The PDK used here is IHP SG13G2 with a modified .lib file: the timing, capacitance and power values were changed, while the .lef, .gds and wire RC files are unchanged. All results below are for the modified .lib, and differ from what the original PDK gives.

`src/rtl/branch_predictor_ctrl_if.sv`:
```
// Lookup/update channel between the IF/EX stages and the branch predictor controller.
interface branch_predictor_ctrl_if;
  logic        lk_valid;
  logic [31:0] lk_pc;
  logic        lk_ready;
  logic        pred_valid;
  logic        pred_taken;
  logic        up_valid;
  logic [31:0] up_pc;
  logic        up_taken;
  logic        up_ready;
  logic        upd_pending;

  modport master (
    output lk_valid, lk_pc, up_valid, up_pc, up_taken,
    input  lk_ready, pred_valid, pred_taken, up_ready, upd_pending
  );

  modport slave (
    input  lk_valid, lk_pc, up_valid, up_pc, up_taken,
    output lk_ready, pred_valid, pred_taken, up_ready, upd_pending
  );
endinterface

```
`src/rtl/branch_predictor_ctrl.sv`:
```
// Single-port PHT of 2-bit counters shared between IF lookups and buffered EX updates.
// Define GSHARE_EN to XOR a global history register into the table index.
module branch_predictor_ctrl #(
  parameter int unsigned IDX_W     = 4,
  parameter int unsigned UPD_DEPTH = 4,
  parameter int unsigned GHR_W     = 4
) (
  input logic                    clk,
  input logic                    reset,
  branch_predictor_ctrl_if.slave bp
);

  localparam int unsigned Entries = 1 << IDX_W;
  localparam int unsigned PtrW    = $clog2(UPD_DEPTH);
  localparam int unsigned CntW    = PtrW + 1;

  if (GHR_W > IDX_W) begin : g_ghr_w_check
    $error("GHR_W must not exceed IDX_W");
  end
  if (UPD_DEPTH < 2 || (UPD_DEPTH & (UPD_DEPTH - 1)) != 0) begin : g_depth_check
    $error("UPD_DEPTH must be a power of 2 and at least 2");
  end

  logic [1:0]       r_pht      [Entries];
  logic [IDX_W-1:0] r_fifo_idx [UPD_DEPTH];
  logic             r_fifo_tkn [UPD_DEPTH];
  logic [PtrW-1:0]  r_rd_ptr;
  logic [PtrW-1:0]  r_wr_ptr;
  logic [CntW-1:0]  r_count;
  logic             r_pred_valid;
  logic             r_pred_taken;

  logic             w_full;
  logic             w_empty;
  logic             w_lookup;
  logic             w_push;
  logic             w_drain;
  logic [IDX_W-1:0] w_lk_idx;
  logic [IDX_W-1:0] w_up_idx;
  logic [IDX_W-1:0] w_head_idx;
  logic             w_head_tkn;
  logic [1:0]       w_head_cnt;
  logic [1:0]       w_next_cnt;
  logic             w_unused_pc;

`ifdef GSHARE_EN
  logic [GHR_W-1:0] r_ghr;

  assign w_lk_idx = bp.lk_pc[IDX_W+1:2] ^ IDX_W'(r_ghr);
  assign w_up_idx = bp.up_pc[IDX_W+1:2] ^ IDX_W'(r_ghr);

  // History shifts on accepted updates; the stored index used the pre-shift value.
  always_ff @(posedge clk) begin
    if (reset) begin
      r_ghr <= '0;
    end else if (w_push) begin
      if (GHR_W > 1) r_ghr <= {r_ghr[GHR_W-2:0], bp.up_taken};
      else           r_ghr <= GHR_W'(bp.up_taken);
    end
  end
`else
  assign w_lk_idx = bp.lk_pc[IDX_W+1:2];
  assign w_up_idx = bp.up_pc[IDX_W+1:2];
`endif

  assign w_unused_pc = ^{bp.lk_pc[31:IDX_W+2], bp.lk_pc[1:0],
                         bp.up_pc[31:IDX_W+2], bp.up_pc[1:0]};

  // Port grant: a full FIFO wins, then lookups, then opportunistic drains.
  assign w_full   = (r_count == CntW'(UPD_DEPTH));
  assign w_empty  = (r_count == '0);
  assign w_lookup = !reset && bp.lk_valid && !w_full;
  assign w_push   = !reset && bp.up_valid && !w_full;
  assign w_drain  = !reset && !w_empty && (w_full || !bp.lk_valid);

  assign w_head_idx = r_fifo_idx[r_rd_ptr];
  assign w_head_tkn = r_fifo_tkn[r_rd_ptr];
  assign w_head_cnt = r_pht[w_head_idx];

  always_comb begin
    w_next_cnt = w_head_cnt;
    if (w_head_tkn) begin
      if (w_head_cnt != 2'b11) w_next_cnt = w_head_cnt + 2'd1;
    end else begin
      if (w_head_cnt != 2'b00) w_next_cnt = w_head_cnt - 2'd1;
    end
  end

  always_ff @(posedge clk) begin
    if (reset) begin
      for (int i = 0; i < int'(Entries); i++) r_pht[i] <= 2'b01;
    end else if (w_drain) begin
      r_pht[w_head_idx] <= w_next_cnt;
    end
  end

  always_ff @(posedge clk) begin
    if (w_push) begin
      r_fifo_idx[r_wr_ptr] <= w_up_idx;
      r_fifo_tkn[r_wr_ptr] <= bp.up_taken;
    end
  end

  always_ff @(posedge clk) begin
    if (reset) begin
      r_rd_ptr <= '0;
      r_wr_ptr <= '0;
      r_count  <= '0;
    end else begin
      if (w_push)  r_wr_ptr <= r_wr_ptr + PtrW'(1);
      if (w_drain) r_rd_ptr <= r_rd_ptr + PtrW'(1);
      case ({w_push, w_drain})
        2'b10:   r_count <= r_count + CntW'(1);
        2'b01:   r_count <= r_count - CntW'(1);
        default: r_count <= r_count;
      endcase
    end
  end

  // Prediction reads the table as it stood before this edge (no bypass).
  always_ff @(posedge clk) begin
    if (reset) begin
      r_pred_valid <= 1'b0;
      r_pred_taken <= 1'b0;
    end else begin
      r_pred_valid <= w_lookup;
      if (w_lookup) r_pred_taken <= r_pht[w_lk_idx][1];
    end
  end

  assign bp.lk_ready    = !w_full;
  assign bp.up_ready    = !w_full;
  assign bp.upd_pending = !w_empty;
  assign bp.pred_valid  = r_pred_valid;
  assign bp.pred_taken  = r_pred_taken;

endmodule

```
`src/flat_wrapper.sv`:
```
// flat-port wrapper written by rule: the top's interface ports become plain ports
module branch_predictor_ctrl_flat 
#(
  parameter int unsigned IDX_W     = 4,
  parameter int unsigned UPD_DEPTH = 4,
  parameter int unsigned GHR_W     = 4
)
  (clk, reset, bp_lk_valid, bp_lk_pc, bp_up_valid, bp_up_pc, bp_up_taken, bp_lk_ready, bp_pred_valid, bp_pred_taken, bp_up_ready, bp_upd_pending);
  branch_predictor_ctrl_if bp_i ();
  input logic clk;
  input logic reset;
  input wire logic [$bits(bp_i.lk_valid)-1:0] bp_lk_valid;
  input wire logic [$bits(bp_i.lk_pc)-1:0] bp_lk_pc;
  input wire logic [$bits(bp_i.up_valid)-1:0] bp_up_valid;
  input wire logic [$bits(bp_i.up_pc)-1:0] bp_up_pc;
  input wire logic [$bits(bp_i.up_taken)-1:0] bp_up_taken;
  output wire logic [$bits(bp_i.lk_ready)-1:0] bp_lk_ready;
  output wire logic [$bits(bp_i.pred_valid)-1:0] bp_pred_valid;
  output wire logic [$bits(bp_i.pred_taken)-1:0] bp_pred_taken;
  output wire logic [$bits(bp_i.up_ready)-1:0] bp_up_ready;
  output wire logic [$bits(bp_i.upd_pending)-1:0] bp_upd_pending;
  assign bp_i.lk_valid = bp_lk_valid;
  assign bp_i.lk_pc = bp_lk_pc;
  assign bp_i.up_valid = bp_up_valid;
  assign bp_i.up_pc = bp_up_pc;
  assign bp_i.up_taken = bp_up_taken;
  assign bp_lk_ready = bp_i.lk_ready;
  assign bp_pred_valid = bp_i.pred_valid;
  assign bp_pred_taken = bp_i.pred_taken;
  assign bp_up_ready = bp_i.up_ready;
  assign bp_upd_pending = bp_i.upd_pending;
  branch_predictor_ctrl #(.IDX_W(IDX_W), .UPD_DEPTH(UPD_DEPTH), .GHR_W(GHR_W)) u_core (.clk(clk), .reset(reset), .bp(bp_i));
endmodule
```
`config.mk`:
```
export PLATFORM = ihp-sg13g2
export DESIGN_NAME = branch_predictor_ctrl_flat
export DESIGN_NICKNAME = d
export VERILOG_FILES = /design/src/rtl/branch_predictor_ctrl_if.sv /design/src/rtl/branch_predictor_ctrl.sv /design/src/flat_wrapper.sv
export SDC_FILE = /design/constraint.sdc
export NUM_CORES = 1
export LEC_CHECK = 0
export BUFFER_PORTS_ARGS = -buffer_cell sg13g2_buf_2
export CAP_MARGIN = 20
export CORE_MARGIN = 18
export CORE_UTILIZATION = 45
export CTS_BUF_LIST = sg13g2_buf_4 sg13g2_buf_8
export DETAILED_ROUTE_END_ITERATION = 12
export GPL_ROUTABILITY_DRIVEN = 0
export GPL_TIMING_DRIVEN = 0
export LIB_FILES = /design/modified/sg13g2_stdcell_typ_1p20V_25C.lib
export PLACE_DENSITY = 0.68
export SYNTH_ARGS = -nofsm -noshare
export SYNTH_HDL_FRONTEND = slang
export SYNTH_SLANG_ARGS = --single-unit
```
`constraint.sdc`:
```
create_clock -name clk -period 3.6 [get_ports clk]
set_input_delay 0.36 -clock clk [delete_from_list [all_inputs] [get_ports clk]]
set_output_delay 0.36 -clock clk [all_outputs]
set_load 0.01 [all_outputs]
```
`ihp-sg13g2_excerpts/config.mk`:
```
# Excerpt of ihp-sg13g2/config.mk
# A value set with ?= is a default, which the design's own settings replace.
export DONT_USE_CELLS += \
sg13g2_lgcp_1 \
sg13g2_sighold \
sg13g2_slgcp_1 \
sg13g2_dfrbp_2
export IO_PLACER_V ?= Metal2
export IO_PLACER_H ?= Metal3
export MIN_ROUTING_LAYER    ?= Metal2
export MAX_ROUTING_LAYER    ?= Metal5
```
`ihp-sg13g2_excerpts/tech.lef`:
```
# Excerpt of ihp-sg13g2/lef/sg13g2_tech.lef
LAYER Metal1
  TYPE ROUTING ;
  DIRECTION HORIZONTAL ;
  PITCH 0.42 ;
  WIDTH 0.16 ;
END Metal1
LAYER Metal2
  TYPE ROUTING ;
  DIRECTION VERTICAL ;
  PITCH 0.48 ;
  WIDTH 0.20 ;
END Metal2
LAYER Metal3
  TYPE ROUTING ;
  DIRECTION HORIZONTAL ;
  PITCH 0.42 ;
  WIDTH 0.20 ;
END Metal3
LAYER Metal4
  TYPE ROUTING ;
  DIRECTION VERTICAL ;
  PITCH 0.48 ;
  WIDTH 0.20 ;
END Metal4
LAYER Metal5
  TYPE ROUTING ;
  DIRECTION HORIZONTAL ;
  PITCH 0.42 ;
  WIDTH 0.20 ;
END Metal5
# Excerpt of ihp-sg13g2/lef/sg13g2_stdcell.lef
SITE CoreSite
  CLASS CORE ;
  SIZE 0.48 BY 3.78 ;
END CoreSite
```
`ihp-sg13g2_excerpts/setRC.tcl`:
```
# Excerpt of ihp-sg13g2/setRC.tcl
# Resistance in kohm and capacitance in pF, per um of wire. Final timing uses extracted values instead.
set_layer_rc -layer Metal2 -resistance 2.53519E-03 -capacitance 1.69121E-04
set_layer_rc -layer Metal3 -resistance 1.54329E-03 -capacitance 1.82832E-04
set_layer_rc -layer Metal4 -resistance 6.31424E-04 -capacitance 1.66454E-04
set_layer_rc -layer Metal5 -resistance 6.84051E-04 -capacitance 8.57431E-05
set_wire_rc -signal -resistance 2.07259E-03 -capacitance 1.73072E-04
set_wire_rc -clock -resistance 2.48603E-03 -capacitance 1.44812E-04
```
`ihp-sg13g2_excerpts/modified/cells.lib`:
```
/* modified .lib: these are not the original PDK's values */
/* Excerpt of the modified library that the flow read. It holds, for a selection of cell families,
   the type with the most total area after synthesis. It also covers part of the worst setup path
   after layout. Delay tables are given for some arcs of that path, cut to the rows and columns near
   its slews and loads. Where several tables fit an arc's edges, the slowest sets its delay; tables
   that set no delay on this path are left out. Further tables are examples, with their first few
   index points only. Everything else is left out. */
/* /design/modified/sg13g2_stdcell_typ_1p20V_25C.lib (modified) */
library (sg13g2_stdcell_typ_1p20V_25C) {
  delay_model : table_lookup;
  capacitive_load_unit (1,pf);
  leakage_power_unit : "1pW";
  time_unit : "1ns";
  voltage_unit : "1V";
  input_threshold_pct_fall : 50;
  input_threshold_pct_rise : 50;
  nom_voltage : 1.2;
  output_threshold_pct_fall : 50;
  output_threshold_pct_rise : 50;
  slew_lower_threshold_pct_fall : 20;
  slew_lower_threshold_pct_rise : 20;
  slew_upper_threshold_pct_fall : 80;
  slew_upper_threshold_pct_rise : 80;
  power_lut_template (POWER_7x7ds1) {
    variable_1 : input_transition_time;
    variable_2 : total_output_net_capacitance;
  }
  lu_table_template (TIMING_DELAY_7x7ds1) {
    variable_1 : input_net_transition;
    variable_2 : total_output_net_capacitance;
  }
  power_lut_template (passive_POWER_7x1ds1) {
    variable_1 : input_transition_time;
  }
  cell (sg13g2_a21oi_1) {
    area : 9.072;
    cell_leakage_power : 53.8042;
    pin (Y) {
      direction : "output";
      function : "!((A1*A2)+B1)";
      max_capacitance : 0.3;
    }
    pin (A1) {
      direction : "input";
      capacitance : 0.00304406;
      rise_capacitance : 0.00301578;
      fall_capacitance : 0.00307234;
    }
    pin (A2) {
      direction : "input";
      capacitance : 0.00307998;
      rise_capacitance : 0.00312678;
      fall_capacitance : 0.00303319;
    }
    pin (B1) {
      direction : "input";
      capacitance : 0.00290707;
      rise_capacitance : 0.00297829;
      fall_capacitance : 0.00283587;
    }
  }
  cell (sg13g2_a21oi_2) {
    area : 14.5152;
    pin (Y) {
      direction : "output";
      function : "!((A1*A2)+B1)";
      max_capacitance : 0.6;
      timing () {
        related_pin : "B1";
        timing_sense : negative_unate;
        timing_type : combinational;
        when : "(A1 * !A2)";
        cell_fall (TIMING_DELAY_7x7ds1) {
          index_1 ("0.174, 0.3294");
          index_2 ("0.001, 0.0468");
          values ( \
            "0.0632383, 0.196065", \
            "0.079098, 0.261395" \
          );
        }
      }
    }
    pin (A1) {
      direction : "input";
      capacitance : 0.00587117;
      rise_capacitance : 0.00581569;
      fall_capacitance : 0.00592664;
    }
    pin (A2) {
      direction : "input";
      capacitance : 0.00614108;
      rise_capacitance : 0.00623307;
      fall_capacitance : 0.00604909;
    }
    pin (B1) {
      direction : "input";
      capacitance : 0.00569651;
      rise_capacitance : 0.00583947;
      fall_capacitance : 0.00555355;
    }
  }
  cell (sg13g2_and2_1) {
    area : 9.072;
    cell_leakage_power : 118.345;
    pin (X) {
      direction : "output";
      function : "(A*B)";
      max_capacitance : 0.3;
      timing () {
        related_pin : "A";
        timing_sense : positive_unate;
        timing_type : combinational;
        cell_rise (TIMING_DELAY_7x7ds1) {
          index_1 ("0.0186, 0.0966, 0.174");
          index_2 ("0.001, 0.0234, 0.039");
          values ( \
            "0.0543639, 0.110767, 0.146604", \
            "0.0807595, 0.137961, 0.173735", \
            "0.098081, 0.15596, 0.191919" \
          );
        }
      }
    }
    pin (A) {
      direction : "input";
      capacitance : 0.00264426;
      rise_capacitance : 0.00264614;
      fall_capacitance : 0.00264237;
    }
    pin (B) {
      direction : "input";
      capacitance : 0.00263756;
      rise_capacitance : 0.00269308;
      fall_capacitance : 0.00258205;
    }
  }
  cell (sg13g2_buf_1) {
    area : 7.2576;
    cell_leakage_power : 105.904;
    pin (X) {
      direction : "output";
      function : "A";
      max_capacitance : 0.3;
    }
    pin (A) {
      direction : "input";
      capacitance : 0.00205968;
      rise_capacitance : 0.00208638;
      fall_capacitance : 0.00203299;
    }
  }
  cell (sg13g2_buf_16) {
    area : 45.36;
    pin (X) {
      direction : "output";
      function : "A";
      max_capacitance : 4.8;
      timing () {
        related_pin : "A";
        timing_sense : positive_unate;
        timing_type : combinational;
        cell_fall (TIMING_DELAY_7x7ds1) {
          index_1 ("0.0186, 0.0966");
          index_2 ("0.001, 0.3744");
          values ( \
            "0.0694352, 0.142516", \
            "0.110173, 0.184677" \
          );
        }
      }
    }
    pin (A) {
      direction : "input";
      capacitance : 0.0155154;
      rise_capacitance : 0.0157756;
      fall_capacitance : 0.0152552;
    }
  }
  cell (sg13g2_dfrbpq_1) {
    area : 48.9888;
    cell_leakage_power : 250.153;
    pin (Q) {
      direction : "output";
      function : "IQ";
      max_capacitance : 0.3;
      timing () {
        related_pin : "CLK";
        timing_sense : non_unate;
        timing_type : rising_edge;
        cell_fall (TIMING_DELAY_7x7ds1) {
          index_1 ("0.0186, 0.0966, 0.174");
          index_2 ("0.001, 0.0234");
          values ( \
            "0.132685, 0.179841", \
            "0.165029, 0.212294", \
            "0.186772, 0.234012" \
          );
        }
      }
    }
    pin (CLK) {
      direction : "input";
      capacitance : 0.00279738;
      rise_capacitance : 0.00299904;
      fall_capacitance : 0.0025621;
      internal_power () {
        rise_power (passive_POWER_7x1ds1) {
          index_1 ("0.0186, 0.0966");
          values ( \
            "0.00916884, 0.00884821" \
          );
        }
      }
    }
    pin (D) {
      direction : "input";
      capacitance : 0.00143382;
      rise_capacitance : 0.00142363;
      fall_capacitance : 0.00144402;
    }
    pin (RESET_B) {
      direction : "input";
      capacitance : 0.00513753;
      rise_capacitance : 0.00514756;
      fall_capacitance : 0.00512916;
    }
    ff (IQ,IQN) {
      clear : "RESET_B'";
      clocked_on : "CLK";
      next_state : "D";
    }
  }
  cell (sg13g2_inv_1) {
    area : 5.4432;
    cell_leakage_power : 33.3917;
    pin (Y) {
      direction : "output";
      function : "!(A)";
      max_capacitance : 0.3;
      timing () {
        related_pin : "A";
        timing_sense : negative_unate;
        timing_type : combinational;
        cell_rise (TIMING_DELAY_7x7ds1) {
          index_1 ("0.0186, 0.0966");
          index_2 ("0.001, 0.0234, 0.039");
          values ( \
            "0.0281736, 0.116309, 0.175548", \
            "0.0545718, 0.174509, 0.236109" \
          );
        }
      }
    }
    pin (A) {
      direction : "input";
      capacitance : 0.00232263;
      rise_capacitance : 0.00236455;
      fall_capacitance : 0.00228073;
    }
  }
  cell (sg13g2_mux2_1) {
    area : 18.144;
    cell_leakage_power : 231.559;
    pin (X) {
      direction : "output";
      function : "(!S*A0)+(S*A1)";
      max_capacitance : 0.3;
      timing () {
        related_pin : "A1";
        timing_sense : positive_unate;
        timing_type : combinational;
        cell_fall (TIMING_DELAY_7x7ds1) {
          index_1 ("0.0966, 0.174");
          index_2 ("0.001, 0.0234");
          values ( \
            "0.167278, 0.265768", \
            "0.198509, 0.299762" \
          );
        }
      }
      internal_power () {
        related_pin : "S";
        rise_power (POWER_7x7ds1) {
          index_1 ("0.0186, 0.0966");
          index_2 ("0.001, 0.0234");
          values ( \
            "0.00925831, 0.00964652", \
            "0.00916514, 0.00953366" \
          );
        }
      }
    }
    pin (A0) {
      direction : "input";
      capacitance : 0.00289177;
      rise_capacitance : 0.00293593;
      fall_capacitance : 0.0028476;
    }
    pin (A1) {
      direction : "input";
      capacitance : 0.00299999;
      rise_capacitance : 0.00304398;
      fall_capacitance : 0.00295601;
    }
    pin (S) {
      direction : "input";
      capacitance : 0.00525232;
      rise_capacitance : 0.00530045;
      fall_capacitance : 0.00520419;
    }
  }
  cell (sg13g2_nand2_1) {
    area : 7.2576;
    cell_leakage_power : 70.6837;
    pin (Y) {
      direction : "output";
      function : "!(A*B)";
      max_capacitance : 0.3;
      timing () {
        related_pin : "A";
        timing_sense : negative_unate;
        timing_type : combinational;
        cell_rise (TIMING_DELAY_7x7ds1) {
          index_1 ("0.0186, 0.0966, 0.174");
          index_2 ("0.001, 0.0234");
          values ( \
            "0.0263529, 0.100758", \
            "0.0506985, 0.150235", \
            "0.062848, 0.189437" \
          );
        }
      }
    }
    pin (A) {
      direction : "input";
      capacitance : 0.0032611;
      rise_capacitance : 0.00330823;
      fall_capacitance : 0.00321397;
    }
    pin (B) {
      direction : "input";
      capacitance : 0.00336528;
      rise_capacitance : 0.00349851;
      fall_capacitance : 0.00323203;
    }
  }
  cell (sg13g2_nor2_1) {
    area : 7.2576;
    cell_leakage_power : 41.4618;
    pin (Y) {
      direction : "output";
      function : "!(A+B)";
      max_capacitance : 0.3;
      timing () {
        related_pin : "A";
        timing_sense : negative_unate;
        timing_type : combinational;
        cell_rise (TIMING_DELAY_7x7ds1) {
          index_1 ("0.0186, 0.0966, 0.174");
          index_2 ("0.001, 0.0234");
          values ( \
            "0.0310414, 0.127959", \
            "0.0485518, 0.15099", \
            "0.0580663, 0.171085" \
          );
        }
      }
      internal_power () {
        related_pin : "B";
        rise_power (POWER_7x7ds1) {
          index_1 ("0.0186, 0.0966");
          index_2 ("0.001, 0.0234, 0.039");
          values ( \
            "0.00240467, 0.00285444, 0.00285714", \
            "0.00231487, 0.00258177, 0.00262" \
          );
        }
      }
    }
    pin (A) {
      direction : "input";
      capacitance : 0.00246295;
      rise_capacitance : 0.00243987;
      fall_capacitance : 0.00248604;
    }
    pin (B) {
      direction : "input";
      capacitance : 0.00236444;
      rise_capacitance : 0.00242414;
      fall_capacitance : 0.00230473;
    }
  }
  cell (sg13g2_o21ai_1) {
    area : 9.072;
    cell_leakage_power : 108.91;
    pin (Y) {
      direction : "output";
      function : "!((A1+A2)*B1)";
      max_capacitance : 0.3;
      timing () {
        related_pin : "A2";
        timing_sense : negative_unate;
        timing_type : combinational;
        cell_rise (TIMING_DELAY_7x7ds1) {
          index_1 ("0.0966, 0.174");
          index_2 ("0.001, 0.0234, 0.039");
          values ( \
            "0.0940502, 0.269631, 0.384896", \
            "0.11614, 0.306871, 0.422604" \
          );
        }
      }
    }
    pin (A1) {
      direction : "input";
      capacitance : 0.0032704;
      rise_capacitance : 0.00336025;
      fall_capacitance : 0.00318055;
    }
    pin (A2) {
      direction : "input";
      capacitance : 0.00324038;
      rise_capacitance : 0.00342171;
      fall_capacitance : 0.00305905;
    }
    pin (B1) {
      direction : "input";
      capacitance : 0.00311334;
      rise_capacitance : 0.00320063;
      fall_capacitance : 0.00302605;
    }
  }
  cell (sg13g2_or2_1) {
    area : 9.072;
    cell_leakage_power : 81.5754;
    pin (X) {
      direction : "output";
      function : "(A+B)";
      max_capacitance : 0.3;
      timing () {
        related_pin : "A";
        timing_sense : positive_unate;
        timing_type : combinational;
        cell_rise (TIMING_DELAY_7x7ds1) {
          index_1 ("0.0186, 0.0966");
          index_2 ("0.001, 0.0234");
          values ( \
            "0.071022, 0.15415", \
            "0.117848, 0.201635" \
          );
        }
      }
    }
    pin (A) {
      direction : "input";
      capacitance : 0.00190094;
      rise_capacitance : 0.00189366;
      fall_capacitance : 0.00190821;
    }
    pin (B) {
      direction : "input";
      capacitance : 0.00176878;
      rise_capacitance : 0.0018087;
      fall_capacitance : 0.00172886;
    }
  }
  cell (sg13g2_tiehi) {
    area : 7.2576;
    cell_leakage_power : 31.3557;
    pin (L_HI) {
      direction : "output";
      function : "1";
    }
  }
  cell (sg13g2_xnor2_1) {
    area : 14.5152;
    cell_leakage_power : 126.599;
    pin (Y) {
      direction : "output";
      function : "!(A^B)";
      max_capacitance : 0.3;
      timing () {
        related_pin : "A";
        timing_sense : non_unate;
        timing_type : combinational;
        cell_rise (TIMING_DELAY_7x7ds1) {
          index_1 ("0.0186, 0.0966, 0.174");
          index_2 ("0.001, 0.0234, 0.039");
          values ( \
            "0.0739787, 0.253524, 0.375832", \
            "0.111435, 0.297273, 0.420075", \
            "0.134704, 0.335059, 0.458922" \
          );
        }
      }
    }
    pin (A) {
      direction : "input";
      capacitance : 0.00624019;
      rise_capacitance : 0.00627703;
      fall_capacitance : 0.00620335;
    }
    pin (B) {
      direction : "input";
      capacitance : 0.00564802;
      rise_capacitance : 0.00567167;
      fall_capacitance : 0.00562438;
    }
  }
}
```
Results with the modified .lib:
### Yosys cells after proc, flatten, opt, wreduce, memory -nomap -nowiden

Memories as Yosys holds them, arrays and structs flattened. A register that Yosys moved wholly into a read port is not among the register bits.
Cells that the tools add are included.

| storage, ports and cells | value |
|---|---|
| bits in registers | 8 |
| bits in latches | 0 |
| memory bits (writable) | 52 |
| bits in read-only memories | 0 |
| input bits | 69 |
| output and inout port bits | 5 |
| logic and storage cells | 50 |
| memories | 3 |

Memory list:

| name | words | bits a word | read ports | clocked after memory_dff | wr ports | RTL line | RTL |
|---|---|---|---|---|---|---|---|
| u_core.r_pht | 16 | 2 | 2 | 1 | 16 | branch_predictor_ctrl.sv:24 | `logic [1:0] r_pht [Entries];` |
| u_core.r_fifo_idx | 4 | 4 | 1 | 1 | 1 | branch_predictor_ctrl.sv:25 | `logic [IDX_W-1:0] r_fifo_idx [UPD_DEPTH];` |
| u_core.r_fifo_tkn | 4 | 1 | 1 | 1 | 1 | branch_predictor_ctrl.sv:26 | `logic r_fifo_tkn [UPD_DEPTH];` |

| cells by class | value |
|---|---|
| add/sub/neg operators | 6 |
| $mul | 0 |
| div/mod/pow operators | 0 |
| order comparisons | 0 |
| equal/unequal tests | 4 |
| shifts and indexed selects | 0 |
| muxes and demuxes | 18 |
| bitwise logic cells | 0 |
| reduce and logical (&&, ||, !) cells | 15 |

Operator list:

| operator | count |
|---|---|
| $mux W2 | 8 |
| $mux W1 | 8 |
| $add A2 B1 Y2 const B | 3 |
| $logic_and A1 B1 Y1 | 6 |
| $pmux W3 S2 | 1 |
| $logic_not A1 Y1 | 4 |
| $mux W4 | 1 |
| $reduce_bool A2 Y1 | 2 |
| $add A3 B1 Y3 const B | 1 |
| $eq A3 B3 Y1 const B | 1 |
| $logic_not A3 Y1 | 1 |
| $sub A3 B1 Y3 const B | 1 |
| $eq A2 B1 Y1 const B | 1 |
| $eq A2 B2 Y1 const B | 1 |
| $ne A2 B2 Y1 const B | 1 |
| $reduce_or A2 Y1 | 1 |
| $sub A2 B1 Y2 const B | 1 |
| $logic_or A1 B1 Y1 | 1 |

### Depth between registers and ports, before layout

| logic depth | value |
|---|---|
| depth in word-level cells | 9 |
| depth in mapped cells | 9 |
| depth with buffers taken out | 6 |

### Least setup slack after synthesis

No wires, ideal clock.

| timing path | value |
|---|---|
| kind | reg2reg |
| from | reg with a tool-made name |
| to | mem u_core.r_pht[10][0] |
| setup time | 0.109 ns |
| arrival time | 1.584 ns |
| required time | 3.491 ns |
| path slack | 1.907 ns |
| cell stages (with the launch flop) | 8 |
| buffers on the path | 1 |
| period minus slack after synthesis | 1.693 ns |
| cell sequence | dfrbpq_1 > buf_16 > mux4_1 > mux4_1 > mux2_1 > o21ai_1 > a21oi_2 > mux2_1 |

RTL lines:

| what | RTL line |
|---|---|
| end, declared | branch_predictor_ctrl.sv:24 |

### Cells and area after synthesis, for the excerpt's cell types

Cells by type:

| cell | count | area (um2) |
|---|---|---|
| dfrbpq_1 | 63 | 3,086.3 |
| mux2_1 | 55 | 997.9 |
| nor2_1 | 27 | 196.0 |
| or2_1 | 20 | 181.4 |
| nand2_1 | 16 | 116.1 |
| buf_1 | 11 | 79.8 |
| a21oi_1 | 8 | 72.6 |
| o21ai_1 | 7 | 63.5 |
| xnor2_1 | 4 | 58.1 |
| buf_16 | 1 | 45.4 |
| and2_1 | 2 | 18.1 |
| a21oi_2 | 1 | 14.5 |
| inv_1 | 2 | 10.9 |
| tiehi | 1 | 7.3 |
| other types (16) | 61 | 1,124.9 |
| total | 279 | 6,072.8 |

### Slew, load and delay along the final worst setup path

With extracted wires. A load is pins plus wire; the timer also models wire resistance, so a delay can differ from the table's value at that load.

| start of the path | value |
|---|---|
| kind | reg2reg |
| launch clock arrival | 0.3479 ns |

Arcs:

| cell | pins | edges | wire delay to the input (ns) | input transition (ns) | output load (pF) | cell delay (ns) | arrival at the output (ns) |
|---|---|---|---|---|---|---|---|
| dfrbpq_1 | CLK -> Q | rise -> fall | 0.0000 | 0.0345 | 0.0164 | 0.1716 | 0.5194 |
| buf_16 | A -> X | fall -> fall | 0.0001 | 0.0500 | 0.0500 | 0.0952 | 0.6148 |
| mux4_1 | S0 -> X | fall -> rise | 0.0003 | 0.0284 | 0.0428 | 0.4114 | 1.0264 |
| buf_8 | A -> X | rise -> rise | 0.0008 | 0.2412 | 0.0137 | 0.1529 | 1.1801 |
| buf_1 | A -> X | rise -> rise | 0.0001 | 0.0343 | 0.0744 | 0.2900 | 1.4703 |
| mux4_1 | S1 -> X | rise -> fall | 0.0008 | 0.3367 | 0.0059 | 0.2750 | 1.7461 |
| mux2_1 | A0 -> X | fall -> fall | 0.0001 | 0.0668 | 0.0165 | 0.2190 | 1.9652 |
| o21ai_1 | A2 -> Y | fall -> rise | 0.0002 | 0.0972 | 0.0124 | 0.1837 | 2.1491 |
| a21oi_2 | B1 -> Y | rise -> fall | 0.0001 | 0.1755 | 0.0408 | 0.1790 | 2.3281 |
| mux2_1 | A1 -> X | fall -> fall | 0.0003 | 0.1726 | 0.0052 | 0.2171 | 2.5456 |

| at the end point | value |
|---|---|
| arrival time | 2.5456 ns |
| required time | 3.8423 ns |
| path slack | 1.2967 ns |

Results with the modified .lib:
==> flow_summary_export.csv <==
group,metric,value,unit
drt,wl_metal4,250,um
cts,cts_tree,"done",
floorplan,io_pins,74,
power,pwr-share-seq,0.470,
power,p_clk_frac,0.336,
timing,period_share,0.640,
placement,port_buffers,16,
global_routing,overflow,0,
yosys,synth-compound-area-share,0.0269,
yosys,yosys.area.top_type,"dfrbpq_1",
timing,holdWs,0.199,ns
floorplan,core_area,13100,sq um
critical_path,cp.required,3.84,ns
drt,wl_metal2,5220,um
floorplan,tapCellCount,0,
yosys,synth_comb_area_leader,"multiplexers",
yosys,synthXorXnorAreaFrac,0.0143,
cts,cts_resized,0,
drt,routedWlPerCell,25.5,um
timing,tns,0,ns
global_routing,grt_pass1_vias,2367,
yosys,ys_seq_area_frac,0.508,
drt,wirelength,9750,um
yosys,synth_common_cells,"dfrbpq_1, mux2_1, nor2_1",
timing,fanout_violations,1,
critical_path,startpoint_type,"register",
global_routing,grt_max_degree,17,
global_routing,grt_first_pass_wirelength,15800,um
outcome,status,"complete, but fails checks",
floorplan,fp.dieW,152,um
drt,dr_wl_metal3,4290,um
timing,finClkSkew,0.00787,ns
power,ir_worst_vdd,2.93,mV
cts,cts_buffer_depth,2,
power,combPwrFrac,0.194,
yosys,netlist.area_leader.share,0.508,
timing,fmax,434,MHz
power,p_int,0.00150,W
outcome,violations,"max-fanout violations",
yosys,avgSynthCellArea,21.8,sq um
yosys,synth-seq-cells,63,
critical_path,max_stage_delay,0.41,ns
floorplan,die_area,23200,sq um
cells_and_area,nets,453,
global_routing,grt_usage,0.0613,
yosys,synthCells,279,
timing,drv_slew,0,
cells_and_area,diodes,0,
critical_path,crit_arrival,2.55,ns
cts,ctsRootBufferMaster,"buf_4",
yosys,ys_top_cells_by_area,"dfrbpq_1, mux2_1, mux4_1, nor2_1, or2_1",
floorplan,die_y,152,um
power,swShare,0.197,
yosys,yosysWarnings,1,
critical_path,endpoint_kind,"register",
yosys,ys.flop_type,"dfrbpq_1",
cts,clock-sinks,63,
timing,tightest_slew,0.337,ns
cts,path_clk_slew,0.03,ns
cts,clk_latency,0.36,ns
cells_and_area,syn2layout_area_growth,17.4,%
critical_path,critPathMaxFanout,8,
drt,drtAntennaViolNets,0,
placement,dpl.hpwl,7310,um
hold_path,min_path_type,"in2reg",
cts,htreeDepth,4,
yosys,synth_area,6070,sq um
timing,finalWorstPathRequiredPeriod,2.30,ns
global_routing,antenna_found_initial,0,
drt,drtPass1Iterations,4,
yosys,synth_simple_gate_area_frac,0.139,
power,power_density,262,nW/um^2
floorplan,initial_utilization,0.463,
critical_path,crit_slowest_cell,"mux4_1",
flow_run,cap_viol_max_count,0,
power,leakage,237,nW
critical_path,worst-setup-path-type,"reg2reg",
yosys,synthMuxAreaShare,0.278,
timing,finalSetupViolations,0,
timing,timing.final.hold_violations,0,
cts,cts_setup_buffers,0,
drt,drtIter0Drc,79,
timing,relSlewSlack,0.866,
yosys,synth.distinct_cells,30,
cells_and_area,drive_above_1_share,0.115,
drt,drc,0,
drt,num_vias,2167,
cts,holdBufCountCts,0,
timing,grt_setup_unrepaired,"false",
power,p_sw,0.000367,W
cells_and_area,nFillCells,728,
floorplan,num_rows,30,
yosys,yosysMostFrequentCell,"dfrbpq_1",
cts,cts_made_buffers,17,
drt,via_per_inst,5.66,
critical_path,cp_cell_sequence,"buf_16, mux4_1, buf_8, buf_1, mux4_1, mux2_1, o21ai_1, a21oi_2, mux2_1",
-- path summary, 6_finish.rpt --
check	start	to	slack (ns)	cells after the start
max reg2reg	register	u_core.r_pht[10][0]	1.30	9
min	bp_lk_valid	u_core.bp.pred_valid	0.20	2
min reg2reg	u_core.bp.pred_taken	u_core.bp.pred_taken	0.30	2
max	register	u_core.r_pht[10][0]	1.30	9
-- cells by family (layout without fill, tap and decap cells) --
| kind of cell | count (synthesis) | in the layout |
|---|---|---|
| xor gates and xnor gates | 6 | 6 |
| DFF | 63 | 63 |
| muxes | 74 | 74 |
| other | 1 | 63 |
| buffers and inverters | 18 | 60 |
| and+or+nand+nor | 100 | 100 |
| AOI/OAI and AO/OA | 17 | 17 |
-- metal layers --
metal | vias up | track usage | part of all wire
Metal3 | 38 | 0.0943 | 0.44
Metal2 | 943 | 0.159 | 0.53
Metal5 | - | 0 | 0
Metal1 | 1186 | - | -
Metal4 | 0 | 0 | 0.026
-- worst max-delay path: cells and delay by family (launching register included) --
kind            cells  cell delay [ns]
mux                 4             1.12
buf+inv             3             0.54
flops               1             0.17
compound gates      2             0.36
-- stage by stage --
step	utilization	cell area [sq um]	setup WS [ns]	total power, W	std cells
after floorplan	-	6520	1.91	0.00116	341
final	0.544	7130	1.30	0.00187	383
after CTS	0.544	7130	1.31	0.00188	383
after detailed placement	0.513	6730	1.33	0.00125	365
after global placement	0.508	6670	1.70	0.00123	357
after global routing	0.544	7130	1.17	0.00195	383
-- final cells by class --
| class | count | area (sq um) | share of cell area |
|---|---|---|---|
| buffer | 16 | 187 | 0.0262 |
| clock buffer | 18 | 406 | 0.0570 |
| inverter | 2 | 10.9 | 0.00153 |
| multi-input combinational | 197 | 2780 | 0.390 |
| sequential | 63 | 3090 | 0.433 |
| tie | 63 | 457 | 0.0641 |
| timing repair buffer | 24 | 203 | 0.0285 |
-- layout by cell type (no fill, tap or decap) --
| cell type | instances |
|---|---|
| a21o_1 | 1 |
| nand3_1 | 4 |
| o21ai_1 | 7 |
| a21oi_2 | 1 |
| nand2b_1 | 6 |
| buf_1 | 19 |
| a21oi_1 | 8 |
| or2_1 | 20 |
| tiehi | 63 |
| buf_2 | 17 |
| nand2_2 | 1 |
| xor2_1 | 2 |
| buf_4 | 4 |
| or3_1 | 1 |
| nor2_2 | 1 |
| buf_8 | 17 |
| mux4_1 | 17 |
| nor2_1 | 27 |
| buf_16 | 1 |
| nand4_1 | 1 |
| nand3b_1 | 2 |
| xnor2_1 | 4 |
| and2_1 | 2 |
| nor3_1 | 1 |
| nand2_1 | 16 |
| dfrbpq_1 | 63 |
| inv_1 | 2 |
| nor2b_1 | 18 |
| mux2_1 | 55 |
| mux2_2 | 2 |
-- sequential cells by signal, indices dropped and copies added (netlist names), named ones only --
signal / cells
u_core.r_rd_ptr: 2
u_core.r_count: 3
u_core.bp.pred_taken: 1
u_core.r_wr_ptr: 2
u_core.r_fifo_tkn: 4
u_core.bp.pred_valid: 1
u_core.r_fifo_idx: 16
u_core.r_pht: 32
-- power groups by stage --
stage,sequential (W),clock (W),combinational [W]
after floorplan,0.000877,0,0.000287
after global placement,0.000885,0,0.000343
after detailed placement,0.000887,0,0.000361
after CTS,0.000879,0.000641,0.000362
after global routing,0.000883,0.000676,0.000391
final,0.000878,0.000629,0.000363
No activity file was read; power rests on OpenSTA's default activity.
